File: config.mk
export PLATFORM = ihp-sg13g2
export DESIGN_NAME = uart_link_arbiter
export DESIGN_NICKNAME = d
export VERILOG_FILES = /design/src/rtl/uart_link_pkg.sv /design/src/rtl/rr_pick.sv /design/src/rtl/uart_link_arbiter.sv
export SDC_FILE = /design/constraint.sdc
export NUM_CORES = 1
export LEC_CHECK = 0
export ABC_AREA = 1
export BUFFER_PORTS_ARGS = -buffer_cell sg13g2_buf_2
export CORE_MARGIN = 25
export CORE_UTILIZATION = 35
export DETAILED_ROUTE_END_ITERATION = 10
export PLACE_DENSITY = 0.6
export SYNTH_ARGS = -nofsm -noshare
export SYNTH_HDL_FRONTEND = slang
export SYNTH_SLANG_ARGS = --single-unit
File: constraint.sdc
create_clock -name i_clock -period 1.2 [get_ports i_clock]
set_input_delay 0.12 -clock i_clock [delete_from_list [all_inputs] [get_ports i_clock]]
set_output_delay 0.12 -clock i_clock [all_outputs]
set_load 0.005 [all_outputs]
File: src/rtl/uart_link_pkg.sv
// uart_link_pkg: FSM state encoding, UART command codes and bus widths shared by the link arbiter.
package uart_link_pkg;
  typedef enum logic [1:0] {IDLE = 2'd0, ISSUE = 2'd1, WAIT = 2'd2, RESP = 2'd3} state_t;
  typedef enum logic [2:0] {
    UART_CMD_NOP    = 3'd0,
    UART_CMD_TX     = 3'd1,
    UART_CMD_RX     = 3'd2,
    UART_CMD_BAUD   = 3'd3,
    UART_CMD_STATUS = 3'd4
  } uart_cmd_t;
  localparam int UART_CMD_W  = 3;
  localparam int UART_DATA_W = 32;
  localparam int UART_BYTE_W = 8;
endpackage

File: src/rtl/rr_pick.sv
// rr_pick: combinational round-robin selector; first set request at or after the pointer, wrapping.
module rr_pick #(
  parameter int N_REQ = 2,
  parameter int PTR_W = $clog2(N_REQ)
) (
  input  logic [N_REQ-1:0] i_req,
  input  logic [PTR_W-1:0] i_ptr,
  output logic [N_REQ-1:0] o_gnt,
  output logic [PTR_W-1:0] o_idx,
  output logic             o_any
);
  always_comb begin
    o_idx = '0;
    for (int k = N_REQ - 1; k >= 0; k--)
      if (i_req[PTR_W'((int'(i_ptr) + k) % N_REQ)]) o_idx = PTR_W'((int'(i_ptr) + k) % N_REQ);
    o_any = |i_req;
    o_gnt = '0;
    o_gnt[o_idx] = o_any;
  end
endmodule

File: src/rtl/uart_link_arbiter.sv
// uart_link_arbiter: round-robin sharing of one UART command port between N_REQ requesters.
// Optional watchdog on the write-back wait is enabled by defining UART_LINK_ARB_TIMEOUT_EN.
module uart_link_arbiter
  import uart_link_pkg::*;
#(
  parameter int N_REQ       = 2,
  parameter int PTR_W       = $clog2(N_REQ),
  parameter int TIMEOUT_CYC = 4096
) (
  input  logic                          i_clock,
  input  logic                          i_reset_n,
  input  logic [N_REQ-1:0]              i_req,
  input  logic [UART_CMD_W*N_REQ-1:0]   i_req_cmd,
  input  logic [UART_DATA_W*N_REQ-1:0]  i_req_data,
  output logic [N_REQ-1:0]              o_gnt,
  output logic [N_REQ-1:0]              o_rsp_valid,
  output logic [UART_BYTE_W-1:0]        o_rsp_data,
  output logic                          o_rsp_err,
  output logic                          o_busy,
  output logic [UART_CMD_W-1:0]         o_uart_instruction,
  output logic [UART_DATA_W-1:0]        o_uart_write_value,
  input  logic                          i_uart_done,
  input  logic [UART_BYTE_W-1:0]        i_uart_rx_data
);
  state_t                 r_state, w_next;
  logic [PTR_W-1:0]       r_ptr, r_owner, w_idx;
  logic [N_REQ-1:0]       w_onehot;
  logic                   w_any, w_timeout, w_finish;
  logic [UART_CMD_W-1:0]  r_cmd, r_instr;
  logic [UART_DATA_W-1:0] r_data, r_wval;
  logic [UART_BYTE_W-1:0] r_rsp_data;
  logic [N_REQ-1:0]       r_gnt, r_rsp_valid;

  rr_pick #(.N_REQ(N_REQ), .PTR_W(PTR_W)) u_pick (
    .i_req(i_req), .i_ptr(r_ptr), .o_gnt(w_onehot), .o_idx(w_idx), .o_any(w_any)
  );

  assign w_finish = i_uart_done || w_timeout;

  always_comb begin
    w_next = r_state;
    case (r_state)
      IDLE:    w_next = w_any ? ISSUE : IDLE;
      ISSUE:   w_next = WAIT;
      WAIT:    w_next = w_finish ? RESP : WAIT;
      default: w_next = IDLE;
    endcase
  end

  always_ff @(posedge i_clock or negedge i_reset_n) begin
    if (!i_reset_n) begin
      r_state     <= IDLE;
      r_ptr       <= '0;
      r_owner     <= '0;
      r_cmd       <= UART_CMD_NOP;
      r_data      <= '0;
      r_instr     <= UART_CMD_NOP;
      r_wval      <= '0;
      r_rsp_data  <= '0;
      r_gnt       <= '0;
      r_rsp_valid <= '0;
    end else begin
      r_state     <= w_next;
      r_gnt       <= '0;
      r_rsp_valid <= '0;
      case (r_state)
        IDLE: if (w_any) begin
          r_owner <= w_idx;
          r_ptr   <= (int'(w_idx) == N_REQ - 1) ? '0 : w_idx + 1'b1;
          r_gnt   <= w_onehot;
          r_cmd   <= i_req_cmd[w_idx*UART_CMD_W +: UART_CMD_W];
          r_data  <= i_req_data[w_idx*UART_DATA_W +: UART_DATA_W];
        end
        ISSUE: begin
          r_instr <= r_cmd;
          r_wval  <= r_data;
        end
        WAIT: if (w_finish) begin
          r_rsp_data           <= i_uart_done ? i_uart_rx_data : 8'hFF;
          r_rsp_valid[r_owner] <= 1'b1;
          r_instr              <= UART_CMD_NOP;
        end
        default: ;
      endcase
    end
  end

`ifdef UART_LINK_ARB_TIMEOUT_EN
  localparam int WD_W = $clog2(TIMEOUT_CYC);
  logic [WD_W-1:0] r_wdog;
  logic            r_rsp_err;
  assign w_timeout = r_wdog == WD_W'(TIMEOUT_CYC - 1);
  // counter sits at zero outside WAIT, so it is already cleared on entry
  always_ff @(posedge i_clock or negedge i_reset_n) begin
    if (!i_reset_n) begin
      r_wdog    <= '0;
      r_rsp_err <= 1'b0;
    end else begin
      r_wdog <= (r_state == WAIT) ? r_wdog + 1'b1 : '0;
      if (r_state == WAIT && w_finish) r_rsp_err <= !i_uart_done;
    end
  end
  assign o_rsp_err = r_rsp_err;
`else
  logic w_unused_timeout;
  assign w_unused_timeout = TIMEOUT_CYC != 0;
  assign w_timeout        = 1'b0;
  assign o_rsp_err        = 1'b0;
`endif

  assign o_gnt              = r_gnt;
  assign o_rsp_valid        = r_rsp_valid;
  assign o_rsp_data         = r_rsp_data;
  assign o_busy             = r_state != IDLE;
  assign o_uart_instruction = r_instr;
  assign o_uart_write_value = r_wval;
endmodule

After elaboration in Yosys (flattened, before gate mapping)
Index checks and enable logic that the tools add are counted.
{"block": "word_totals", "reg_bits": 86, "out_inout_bits": 49, "elab_cells": 54}
{"block": "op_classes", "add_sub_neg": 2, "mul": 1, "order_cmp": 6, "eq_ne": 3, "n_shift": 2, "n_mux": 20, "bitwise": 1, "reduce_logical": 9}
{"operator": "$shiftx 64x7->32", "n": 1}
{"operator": "$mux 1", "n": 11}
{"operator": "$mux 2", "n": 4}
{"operator": "$lt 1x3->1 const B", "n": 2}
{"operator": "$pmux 2 s3", "n": 1}
{"operator": "$pmux 3 s2", "n": 1}
{"operator": "$reduce_and 2->1", "n": 3}
{"operator": "$shiftx 6x4->3", "n": 1}
{"operator": "$lt 1x2->1 const B", "n": 2}
{"operator": "$reduce_bool 2->1", "n": 2}
{"operator": "$mul 1x2->3 const B", "n": 1}
{"operator": "$mux 3", "n": 1}
{"operator": "$add 1x1->1 const B", "n": 2}
{"operator": "$and 2x2->2", "n": 1}
{"operator": "$demux 1 s1", "n": 2}
{"operator": "$eq 2x1->1 const B", "n": 1}
{"operator": "$eq 2x2->1 const B", "n": 1}
{"operator": "$ge 1x1->1 const B", "n": 2}
{"operator": "$logic_and 1x1->1", "n": 2}
{"operator": "$logic_not 2->1", "n": 1}
{"operator": "$ne 2x2->1 const B", "n": 1}
{"operator": "$reduce_or 2->1", "n": 1}

Longest topological paths before layout
Gate-level depths: netlist of the first run.
{"block": "logic_depth", "depth_word": 13, "mapped_depth": 8}

Hierarchy
A second synthesis of the first run with hierarchy kept.
{"block": "unflattened", "cells_unflattened": 484, "hier_area_um2": 7154.2}
{"mod": "uart_link_arbiter", "n_inst": 1, "cells_per_inst": 475, "area_per_inst_um2": 7074.3, "seq_area_each_um2": 4213.0}
{"mod": "rr_pick", "n_inst": 1, "cells_per_inst": 9, "area_per_inst_um2": 79.8, "seq_area_each_um2": 0.0}

Worst setup path after synthesis of the first run
Ideal clock, no wire load.
{"block": "synth_timing", "kind": "register -> register", "startpoint": "reg r_state[1]", "endpoint": "reg r_wval[10], in the netlist o_uart_write_value[10]", "setup_time_ps": 122, "arrival_time_ps": 643, "required_time_ps": 1078, "setup_slack_ps": 435, "path_stages_with_launch": 6, "path_buffers": 2, "synth_period_minus_slack_ps": 765, "cell_sequence": "dfrbpq_1 inv_1 nand2_1 buf_4 buf_8 mux2_1"}
{"block": "synth_via", "elab_chain_len": 1}
{"item": "start, declared", "line_no": "uart_link_arbiter.sv:25", "text": "state_t r_state, w_next;"}
{"item": "start signal, assigned", "line_no": "uart_link_arbiter.sv:63", "text": "r_state <= w_next;"}
{"item": "$eq 2x1->1", "line_no": "uart_link_arbiter.sv:66", "text": "case (r_state)"}
{"item": "end signal, assigned", "line_no": "uart_link_arbiter.sv:76", "text": "r_wval <= r_data;"}
{"item": "end, declared", "line_no": "uart_link_arbiter.sv:30", "text": "logic [UART_DATA_W-1:0] r_data, r_wval;"}
No other way between the ends.
A chain may end at the register's enable or synchronous reset.

Final worst setup path of the first run
{"block": "layout_timing", "startpoint": "reg r_state[0]", "endpoint": "reg r_wval[20], in the netlist o_uart_write_value[20]"}
The elaborated chain is that of the path after synthesis.

==> results of run 1 <==
-- worst max-delay path by stage --
stage	cells after the start	slack, ns	to	start
after floorplan	5	0.44	o_uart_write_value[10]	r_state[1]
after global placement	5	0.23	o_uart_write_value[17]	r_state[1]
after detailed placement	5	0.20	o_uart_write_value[20]	r_state[1]
after CTS	4	0.21	o_uart_write_value[20]	r_state[0]
after global routing	5	0.13	o_uart_write_value[14]	r_state[1]
final	4	0.22	o_uart_write_value[20]	r_state[0]
-- cells by family (layout without fill, tap and decap cells) --
| kind of cell | count (synthesis) | count (layout) | share of synthesized area (%) |
|---|---|---|---|
| simple gates | 238 | 238 | 25.56 |
| buf+inv | 44 | 236 | 8.754 |
| compound gates | 11 | 11 | 1.334 |
| other cells | 1 | 1 | 0.09699 |
| flops | 86 | 86 | 56.30 |
| xor+xnor | 1 | 1 | 0.1940 |
| mux | 32 | 32 | 7.759 |
-- registers in the layout, summed over array words and instances, names as in the netlist --
name / cells
o_rsp_data: 8
r_cmd: 3
o_uart_write_value: 32
o_gnt: 2
r_owner: 1
o_uart_instruction: 3
r_state: 2
o_rsp_valid: 2
r_data: 32
r_ptr: 1
-- cells in the final DEF, fill, tap and decap left out --
cell / count
dlygate4sd3_1: 4
tielo: 1
buf_4: 4
buf_8: 4
dfrbpq_1: 86
nand2b_1: 1
nor2_1: 3
buf_2: 141
inv_1: 26
nand3_1: 39
nand2_2: 29
xor2_1: 1
a21oi_1: 1
mux2_1: 32
buf_1: 41
o21ai_1: 10
nand2_1: 164
buf_16: 16
nor2_2: 2
-- routing by layer --
metal / wire length [um] / vias to the layer above / GRT usage [%]
Metal3: 7001 / 30 / 8.969
Metal2: 8876 / 1363 / 14.01
Metal5: 15 / - / 0
Metal4: 108 / 2 / 0
Metal1: - / 1751 / -
-- per-stage QoR --
stage               hold WS (ns)  total power, mW
global route            0.008403            12.68
detailed placement        0.2483            9.232
CTS                     0.001616            12.19
floorplan                 0.2170            8.287
finish                   0.01328            12.03
global placement          0.2481            9.164
-- synthesized netlist by cell type --
library cell,n
nand2_1,164
dfrbpq_1,86
nand3_1,39
mux2_1,32
nand2_2,29
inv_1,16
buf_8,14
o21ai_1,10
buf_2,8
buf_16,3
nor2_1,3
buf_1,2
nor2_2,2
a21oi_1,1
buf_4,1
nand2b_1,1
tielo,1
xor2_1,1
-- critical path: cells and delay by family, from the launching register on --
| family | cells | cell delay (ns) |
|---|---|---|
| buffers and inverters | 2 | 0.26 |
| flip-flops | 1 | 0.22 |
| multiplexers | 1 | 0.13 |
| AND/OR/NAND/NOR | 1 | 0.26 |
-- power by group through the flow --
stage | clock network [mW] | logic, mW | registers [mW]
floorplan | 0 | 2.15 | 6.14
global placement | 0 | 2.94 | 6.22
detailed placement | 0 | 2.99 | 6.25
CTS | 2.97 | 3.01 | 6.22
global route | 3.07 | 3.30 | 6.31
finish | 2.91 | 2.93 | 6.19
-- final cells by class --
type                            count  area, um^2  area share [%]
Sequential cell                    86        4213           44.40
Multi-Input combinational cell    282        2607           27.48
Timing Repair Buffer              193        1771           18.66
Clock buffer                       17       749.3           7.897
Inverter                           16       87.09          0.9178
Clock inverter                     10       54.43          0.5736
Tie cell                            1       7.258         0.07648
-- what timing repair did --
item | CTS | global route
setup endpoints to repair | 0 | 0
hold buffers | 4 | 0
setup buffers | 0 | 0
hold endpoints to repair | 4 | 0
==> flow_summary.ini, run 1 <==
[run_status]
outcome = finished with violations
violations = fanout limit

[clock_tree]
cts.sinks = 86
cts-buffers-inserted = 17
path_clk_slew_ns = 0.03
cts_root_buf = buf_8
cts_tree = built
clockBufferDepth = 2
ctsResizeCount = 0
htree_levels = 4
clk_latency_ns = 0.29

[die]
initial_utilization_pct = 35.82
die_area_mm2 = 0.03850
die_y_um = 196.2
fp-row-count = 38
die_w_um = 196.2
core_area_mm2 = 0.02089
top_level_ports = 132
tap_cells = 0

[sta]
setup_viol_count_final = 0
max_freq_ghz = 1.020
fin_ws_ns = 0.2198
slew_violations = 0
drv_fanout = 1
timing.final.crit_share_pct = 81.68
min_period_ns = 0.9802
rsz0062_at_grt = false
worst_pin_slew_ns = 0.2701
slew_headroom_pct = 89.23
tns_ns = 0
finClkSkew_ns = 0.004970
hold_violations = 0

[placement]
dpl-instance-area_mm2 = 0.008620
dpl.hpwl_um = 13200
portBuffers = 130
dp_slack_ns = 0.1974
placed_cells = 574
gp_congestion = 0.5791

[worst_hold_path]
min_from = i_uart_rx_data[1]
holdPathEnd = o_rsp_data[1]
hold_path_class = in -> reg
whs_path_depth = 3

[logic_synthesis]
synth_area_mm2 = 0.007483
synth_area_leader_cell = dfrbpq_1
ys_warn_count = 1
synth_cells = 413
synth.avg_cell_area_um2 = 18.12
synth_top_area_share_pct = 56.30
synth_seq_cells = 86
synth_cell_types = 18
ys_seq_area_share_pct = 56.30
syn_nets = 496
synth_area_leaders = dfrbpq_1, nand2_1, mux2_1, nand3_1, buf_8

[worst_setup_path]
startpoint_type = flop
critPathArrivalTime_ns = 1.15
crit_chain = nand2_1 -> buf_8 -> buf_8 -> mux2_1
crit_top_cell = buf_8
worstSetupPathType = reg -> reg
rr_endpoint = o_uart_write_value[20]
cp_data_required_time_ns = 1.37
max_stage_delay_ns = 0.26
crit_path_top_delay_cell = nand2_1
r2r_cells = 4
reg2reg_from = r_state[0]
end_kind = flop
worstPathMaxFanout = 8
r2r_setup_slack_ns = 0.22

[drt]
vias = 3146
drc = 0
wl_per_cell_um = 26.45
dr.pass1.iters = 4
routed_wl_um = 16000
first_iter_violations = 114
antenna_left = 0
vias_per_cell = 5.200

[power_and_ir_drop]
switching_share_pct = 22.89
cellPowerDensity_mw_per_mm2 = 1267
clockPowerShare_pct = 24.2
intPower_mw = 9.273
seqPwrFrac_pct = 51.5
max-vdd-ir-drop_mv = 26.51
leakage_nw = 773.7
pwr-share-comb_pct = 24.3
power_switching_mw = 2.753

[finish]
fill_cells = 1254
final_nets = 680
num_antenna_cells = 0
final_util_pct = 45.42
finalNonFillerCells = 605
syn2layout_area_growth_pct = 26.82
fin_area_mm2 = 0.009489
drive_gt1_share_pct = 32.40

[global_routing]
grt_max_degree = 17
grt-ovfl-total = 0
grt_pass1_vias = 3430
grt_antenna_before_repair = 0
grt_first_pass_wirelength_um = 24080
grt_usage_pct = 5.612

[run]
drv_cap = 0
No activity file was read; power rests on OpenSTA's default activity.
==> inputs of run 2 (changes only) <==
--- a/config.mk
+++ b/config.mk
@@ -10,7 +10,7 @@
 export CORE_MARGIN = 25
 export CORE_UTILIZATION = 35
 export DETAILED_ROUTE_END_ITERATION = 10
-export PLACE_DENSITY = 0.6
+export PLACE_DENSITY = 0.62
 export SYNTH_ARGS = -nofsm -noshare
 export SYNTH_HDL_FRONTEND = slang
 export SYNTH_SLANG_ARGS = --single-unit
==> constraint.sdc (replaced) <==
create_clock -name i_clock -period 0.9 [get_ports i_clock]
set_input_delay 0.09 -clock i_clock [delete_from_list [all_inputs] [get_ports i_clock]]
set_output_delay 0.09 -clock i_clock [all_outputs]
set_load 0.005 [all_outputs]
==> run 2 against run 1 <==
  * The run still ends with fanout limit unresolved
  * Worst hold slack improved by 0.026 ns
  * Die area stayed put
  * Maximum frequency rose by 14%
  * Total power up 38%
  * First-iteration DRC count up 46%
  * Critical endpoint is now r_data[26]
  * Largest power group unchanged
  * Highest routed layer is now Metal4
==> flow_summary.ini, run 2 (synthesis gave the netlist of run 1 again) <==
[power_and_ir_drop]
seqPwrFrac_pct = 49.8
max-vdd-ir-drop_mv = 28.54
intPower_mw = 12.78
leakage_nw = 762.3
power_switching_mw = 3.787
clockPowerShare_pct = 23.7
pwr-share-comb_pct = 26.5
switching_share_pct = 22.85
total_power_mw = 16.57
cellPowerDensity_mw_per_mm2 = 1677

[worst_setup_path]
crit_chain = nor2_2 -> inv_1 -> nor2_2 -> buf_4 -> buf_8 -> nand2_1 -> nand2_1
r2r_cells = 7
cp-endpoint = r_data[26]
crit_buf_inv = 3
startpoint_type = flop
crit_path_top_delay_cell = dfrbpq_2
rr_endpoint = r_data[26]
worstSetupPathType = reg -> reg
worstPathMaxFanout = 6
r2r_setup_slack_ns = 0.04
critPathArrivalTime_ns = 1.03
critical-path-top-delay-family = buffers and inverters
max_stage_delay_ns = 0.19
cp_data_required_time_ns = 1.07
cp.depth = 7
reg2reg_from = r_state[1]
end_kind = flop
critPathLaunch = r_state[1]

[finish]
finalNonFillerCells = 616
drive_gt1_share_pct = 36.20
syn2layout_area_growth_pct = 32.03
num_antenna_cells = 0
layout_commonest_cell = nand2_1
final_nets = 691
final_util_pct = 47.29
final_cell_mix = nand2_1, buf_2, dfrbpq_1

[drt]
vias = 3274
antenna_left = 0
routed_wl_um = 16570
wl_metal2_um = 9451
dr.pass1.iters = 4
drc = 0
vias_per_cell = 5.315
first_iter_violations = 167
metal4_length_um = 328
route.metal3.wl_um = 6786
wl_per_cell_um = 26.89

[die]
tap_cells = 0
die_area_mm2 = 0.03850
top_level_ports = 132
fp-row-count = 38
die_w_um = 196.2
core_area_mm2 = 0.02089
die_y_um = 196.2
initial_utilization_pct = 35.82

[sta]
max_freq_ghz = 1.165
hold_violations = 0
slew_headroom_pct = 90.40
rsz0062_at_grt = true
fin_ws_ns = 0.04192
setup_viol_count_final = 0
fin_hold_ws_ns = 0.03950
slew_violations = 0
timing.final.crit_share_pct = 95.34
drv_fanout = 1
worst_pin_slew_ns = 0.2408
min_period_ns = 0.8581
finClkSkew_ns = 0.004264

[clock_tree]
cts_tree = built
cts.sinks = 86
clk_latency_ns = 0.29
htree_levels = 4
path_clk_slew_ns = 0.03
cts-buffers-inserted = 17
cts_root_buf = buf_8
clockBufferDepth = 2

[run_status]
outcome = finished with violations
violations = fanout limit

[global_routing]
grt_usage_pct = 5.795
grt-ovfl-total = 0
grt_pass1_vias = 3538
grt_first_pass_wirelength_um = 24900
grt_antenna_before_repair = 0
grt_max_degree = 17

[placement]
dp_slack_ns = 0.01495
placed_cells = 579
gp_congestion = 0.5767
dpl.hpwl_um = 13330
portBuffers = 130

[worst_hold_path]
hold_path_class = in -> reg
min_from = i_req_data[1]

[run]
drv_cap = 0
run 2: changes by cell type in the layout (fill, tap and decap cells not counted):
cell and change:
buf_1 -17, buf_8 +10, buf_4 +8, buf_2 +5, dlygate4sd3_1 +4, dfrbpq_1 -3
dfrbpq_2 +3, buf_16 +1
run 2: what timing repair did:
| item | CTS | global route |
|---|---|---|
| hold buffers | 8 | 0 |
| endpoints found under the hold margin | 8 | 0 |
| endpoints found under the setup margin | 0 | 41 |
| gates resized for setup | 0 | 11 |
| setup buffers | 0 | 2 |
run 2: layer usage:
metal   track usage [%]  vias to the layer above  part of all wire [%]
Metal4           0.1828                        0                   2.0
Metal1                -                     1776                     -
Metal2            15.15                     1451                    57
Metal5                0                        -                     0
Metal3            8.595                       47                    41
run 2: cell type report:
class	count	area (um^2)
tie	1	7.258
timing repair buffer	204	2156
multi-input combinational	282	2607
fill	1235	11010
clock buffer	17	749.3
clock inverter	10	54.43
inverter	16	87.09
sequential	86	4218
run 2: worst reg2reg max path: stages, from the launching register on:
cell and delay [ns]:
dfrbpq_2 0.19, nor2_2 0.07, inv_1 0.06, nor2_2 0.11
buf_4 0.14, buf_8 0.08, nand2_1 0.05, nand2_1 0.04
run 2: power by group through the flow:
stage	Clock [mW]	Sequential, mW	Combinational (mW)
after floorplan	0	8.18	2.87
after global placement	0	8.27	4.27
after detailed placement	0	8.31	4.34
after CTS	3.97	8.27	4.40
after global routing	4.12	8.42	4.89
final	3.93	8.26	4.39
run 2: worst min-delay path by stage:
stage | endpoint | depth (start not counted)
floorplan | o_gnt[0] | 0
global placement | o_rsp_valid[0] | 1
detailed placement | o_rsp_valid[0] | 1
CTS | r_data[6] | 5
global route | r_data[2] | 5
finish | r_data[1] | 5
run 2: through the flow:
step / area, um^2 / setup TNS, ns
after CTS: 9816 / 0
after detailed placement: 8881 / 0
after global routing: 9879 / -0.1295
after global placement: 8881 / 0
after floorplan: 7483 / 0
final: 9879 / 0
==> inputs of run 3 (changes only) <==
--- a/config.mk
+++ b/config.mk
@@ -6,11 +6,11 @@
 export NUM_CORES = 1
 export LEC_CHECK = 0
 export ABC_AREA = 1
-export BUFFER_PORTS_ARGS = -buffer_cell sg13g2_buf_2
 export CORE_MARGIN = 25
 export CORE_UTILIZATION = 35
 export DETAILED_ROUTE_END_ITERATION = 10
-export PLACE_DENSITY = 0.62
+export DONT_BUFFER_PORTS = 1
+export PLACE_DENSITY = 0.54
 export SYNTH_ARGS = -nofsm -noshare
 export SYNTH_HDL_FRONTEND = slang
 export SYNTH_SLANG_ARGS = --single-unit
==> run 3 against run 2 <==
  * The flow still finishes with violations (fanout limit)
  * Final cell count fell by 12%
  * Count of clock-buffer cells in the layout did not move
  * Setup slack improved by 0.0028 ns
  * Worst hold slack got worse by 0.039 ns
  * Die area did not move
  * Flip-flop and latch count did not move
  * Total power fell by 1.9%
  * First-iteration DRC count fell by 20%
  * Register-to-register slack barely moved
  * Sequential power rose by 2.4%
  * Combinational power fell by 11%
  * Clock skew fell by 0.0012 ns
  * Largest cell class unchanged
  * Largest power group unchanged
  * Highest routed layer unchanged
==> flow_summary.ini, run 3 (synthesis gave the netlist of run 1 again) <==
[run_status]
outcome = finished with violations
violations = fanout limit

[die]
initial_utilization_pct = 35.82
core_area_mm2 = 0.02089
die_w_um = 196.2
tap_cells = 0
top_level_ports = 132
fp-row-count = 38
die_area_mm2 = 0.03850
die_y_um = 196.2

[sta]
worst_pin_slew_ns = 0.5026
hold_violations = 0
min_period_ns = 0.8553
setup_viol_count_final = 0
finClkSkew_ns = 0.003083
slew_violations = 0
rsz0062_at_grt = true
max_freq_ghz = 1.169
drv_fanout = 5
slew_headroom_pct = 79.95
fin_hold_ws_ns = 0.0008236
fin_ws_ns = 0.04473
timing.final.crit_share_pct = 95.03
tns_ns = 0

[worst_setup_path]
reg2reg_from = r_state[0]
r2r_cells = 7
rr_endpoint = r_data[20]
worstPathMaxFanout = 8
startpoint_type = flop
cp-endpoint = r_data[20]
critPathArrivalTime_ns = 1.03
r2r_setup_slack_ns = 0.04
cp_data_required_time_ns = 1.07
end_kind = flop
critPathLaunch = r_state[0]
worstSetupPathType = reg -> reg

[finish]
syn2layout_area_growth_pct = 30.87
num_antenna_cells = 0
multi_input_area_mm2 = 0.002647
final_cell_mix = nand2_1, dfrbpq_1, dlygate4sd3_1
finalNonFillerCells = 543
fill_cells = 1189
regArea_mm2 = 0.004217
final_util_pct = 46.87
final_nets = 618
layout_commonest_cell = nand2_1
fin_area_mm2 = 0.009792
drive_gt1_share_pct = 18.42

[placement]
gp_congestion = 0.6062
placed_cells = 427
dpl-instance-area_mm2 = 0.007443
portBuffers = 0
dp_slack_ns = 0.03457
dpl.hpwl_um = 11730

[global_routing]
grt_antenna_before_repair = 0
grt_usage_pct = 5.853
grt_max_degree = 87
grt-ovfl-total = 0
grt_pass1_vias = 3293
grt_first_pass_wirelength_um = 24880

[power_and_ir_drop]
leakage_nw = 780.0
cellPowerDensity_mw_per_mm2 = 1661
total_power_mw = 16.26
max-vdd-ir-drop_mv = 23.67

[clock_tree]
htree_levels = 4
cts_tree = built
clk_latency_ns = 0.29
clockBufferDepth = 2
cts_root_buf = buf_8
path_clk_slew_ns = 0.03
cts.sinks = 86
cts-buffers-inserted = 17

[drt]
dr.pass1.iters = 4
wl_metal2_um = 8865
antenna_left = 0
routed_wl_um = 16990
vias = 3088
wl_per_cell_um = 31.28
metal4_length_um = 396
route.metal3.wl_um = 7724
vias_per_cell = 5.687
first_iter_violations = 134
drc = 0

[worst_hold_path]
min_from = i_req[0]
hold_path_class = in -> reg

[run]
drv_cap = 0
[run 3: cell types whose count changed in the layout (fill, tap and decap cells not counted), sizes merged]
cell         previous run  this run
buf                   213        69
dlygate4sd3             8        79
[run 3: where the power goes]
part	total [mW]	switching (mW)	internal [mW]
Combinational	3.90	1.69	2.21
Sequential	8.46	0.812	7.65
Clock	3.90	1.21	2.69
Total	16.3	3.72	12.5
[run 3: repair_timing]
item                       4_1_cts  5_1_grt
gates resized for setup          0       36
setup buffers                    0        9
setup endpoints to repair        0       55
hold endpoints to repair       100       17
hold buffers                    76        4
[run 3: worst max-delay path, cell delays in order (launching register included)]
cell	delay, ns
dfrbpq_2	0.20
nor2_2	0.10
inv_2	0.05
nor2_2	0.10
buf_8	0.11
buf_16	0.08
nand2_1	0.06
nand2_2	0.04
[run 3: worst min-delay path by stage]
| stage | slack, ns | end | depth (start not counted) |
|---|---|---|---|
| after floorplan | 0.19 | o_gnt[0] | 0 |
| after global placement | 0.20 | o_rsp_data[5] | 2 |
| after detailed placement | 0.21 | o_rsp_data[7] | 2 |
| after CTS | -0.09 | r_data[7] | 0 |
| after global routing | 0.01 | r_cmd[2] | 4 |
| final | 0.0008 | r_data[19] | 4 |
[run 3: area by class of cell]
cell class | instances | area share (%)
Inverter | 16 | 0.9635
Clock inverter | 10 | 0.5559
Tie cell | 1 | 0.07412
Timing Repair Buffer | 131 | 20.66
Multi-Input combinational cell | 282 | 27.03
Clock buffer | 17 | 7.652
Sequential cell | 86 | 43.06
[run 3: metal layers]
metal / vias to the layer above / part of all wire, % / GRT usage (%)
Metal4: 0 / 2.3 / 0.2513
Metal2: 1422 / 52 / 14.14
Metal3: 40 / 45 / 9.530
Metal5: - / 0 / 0
Metal1: 1626 / - / -
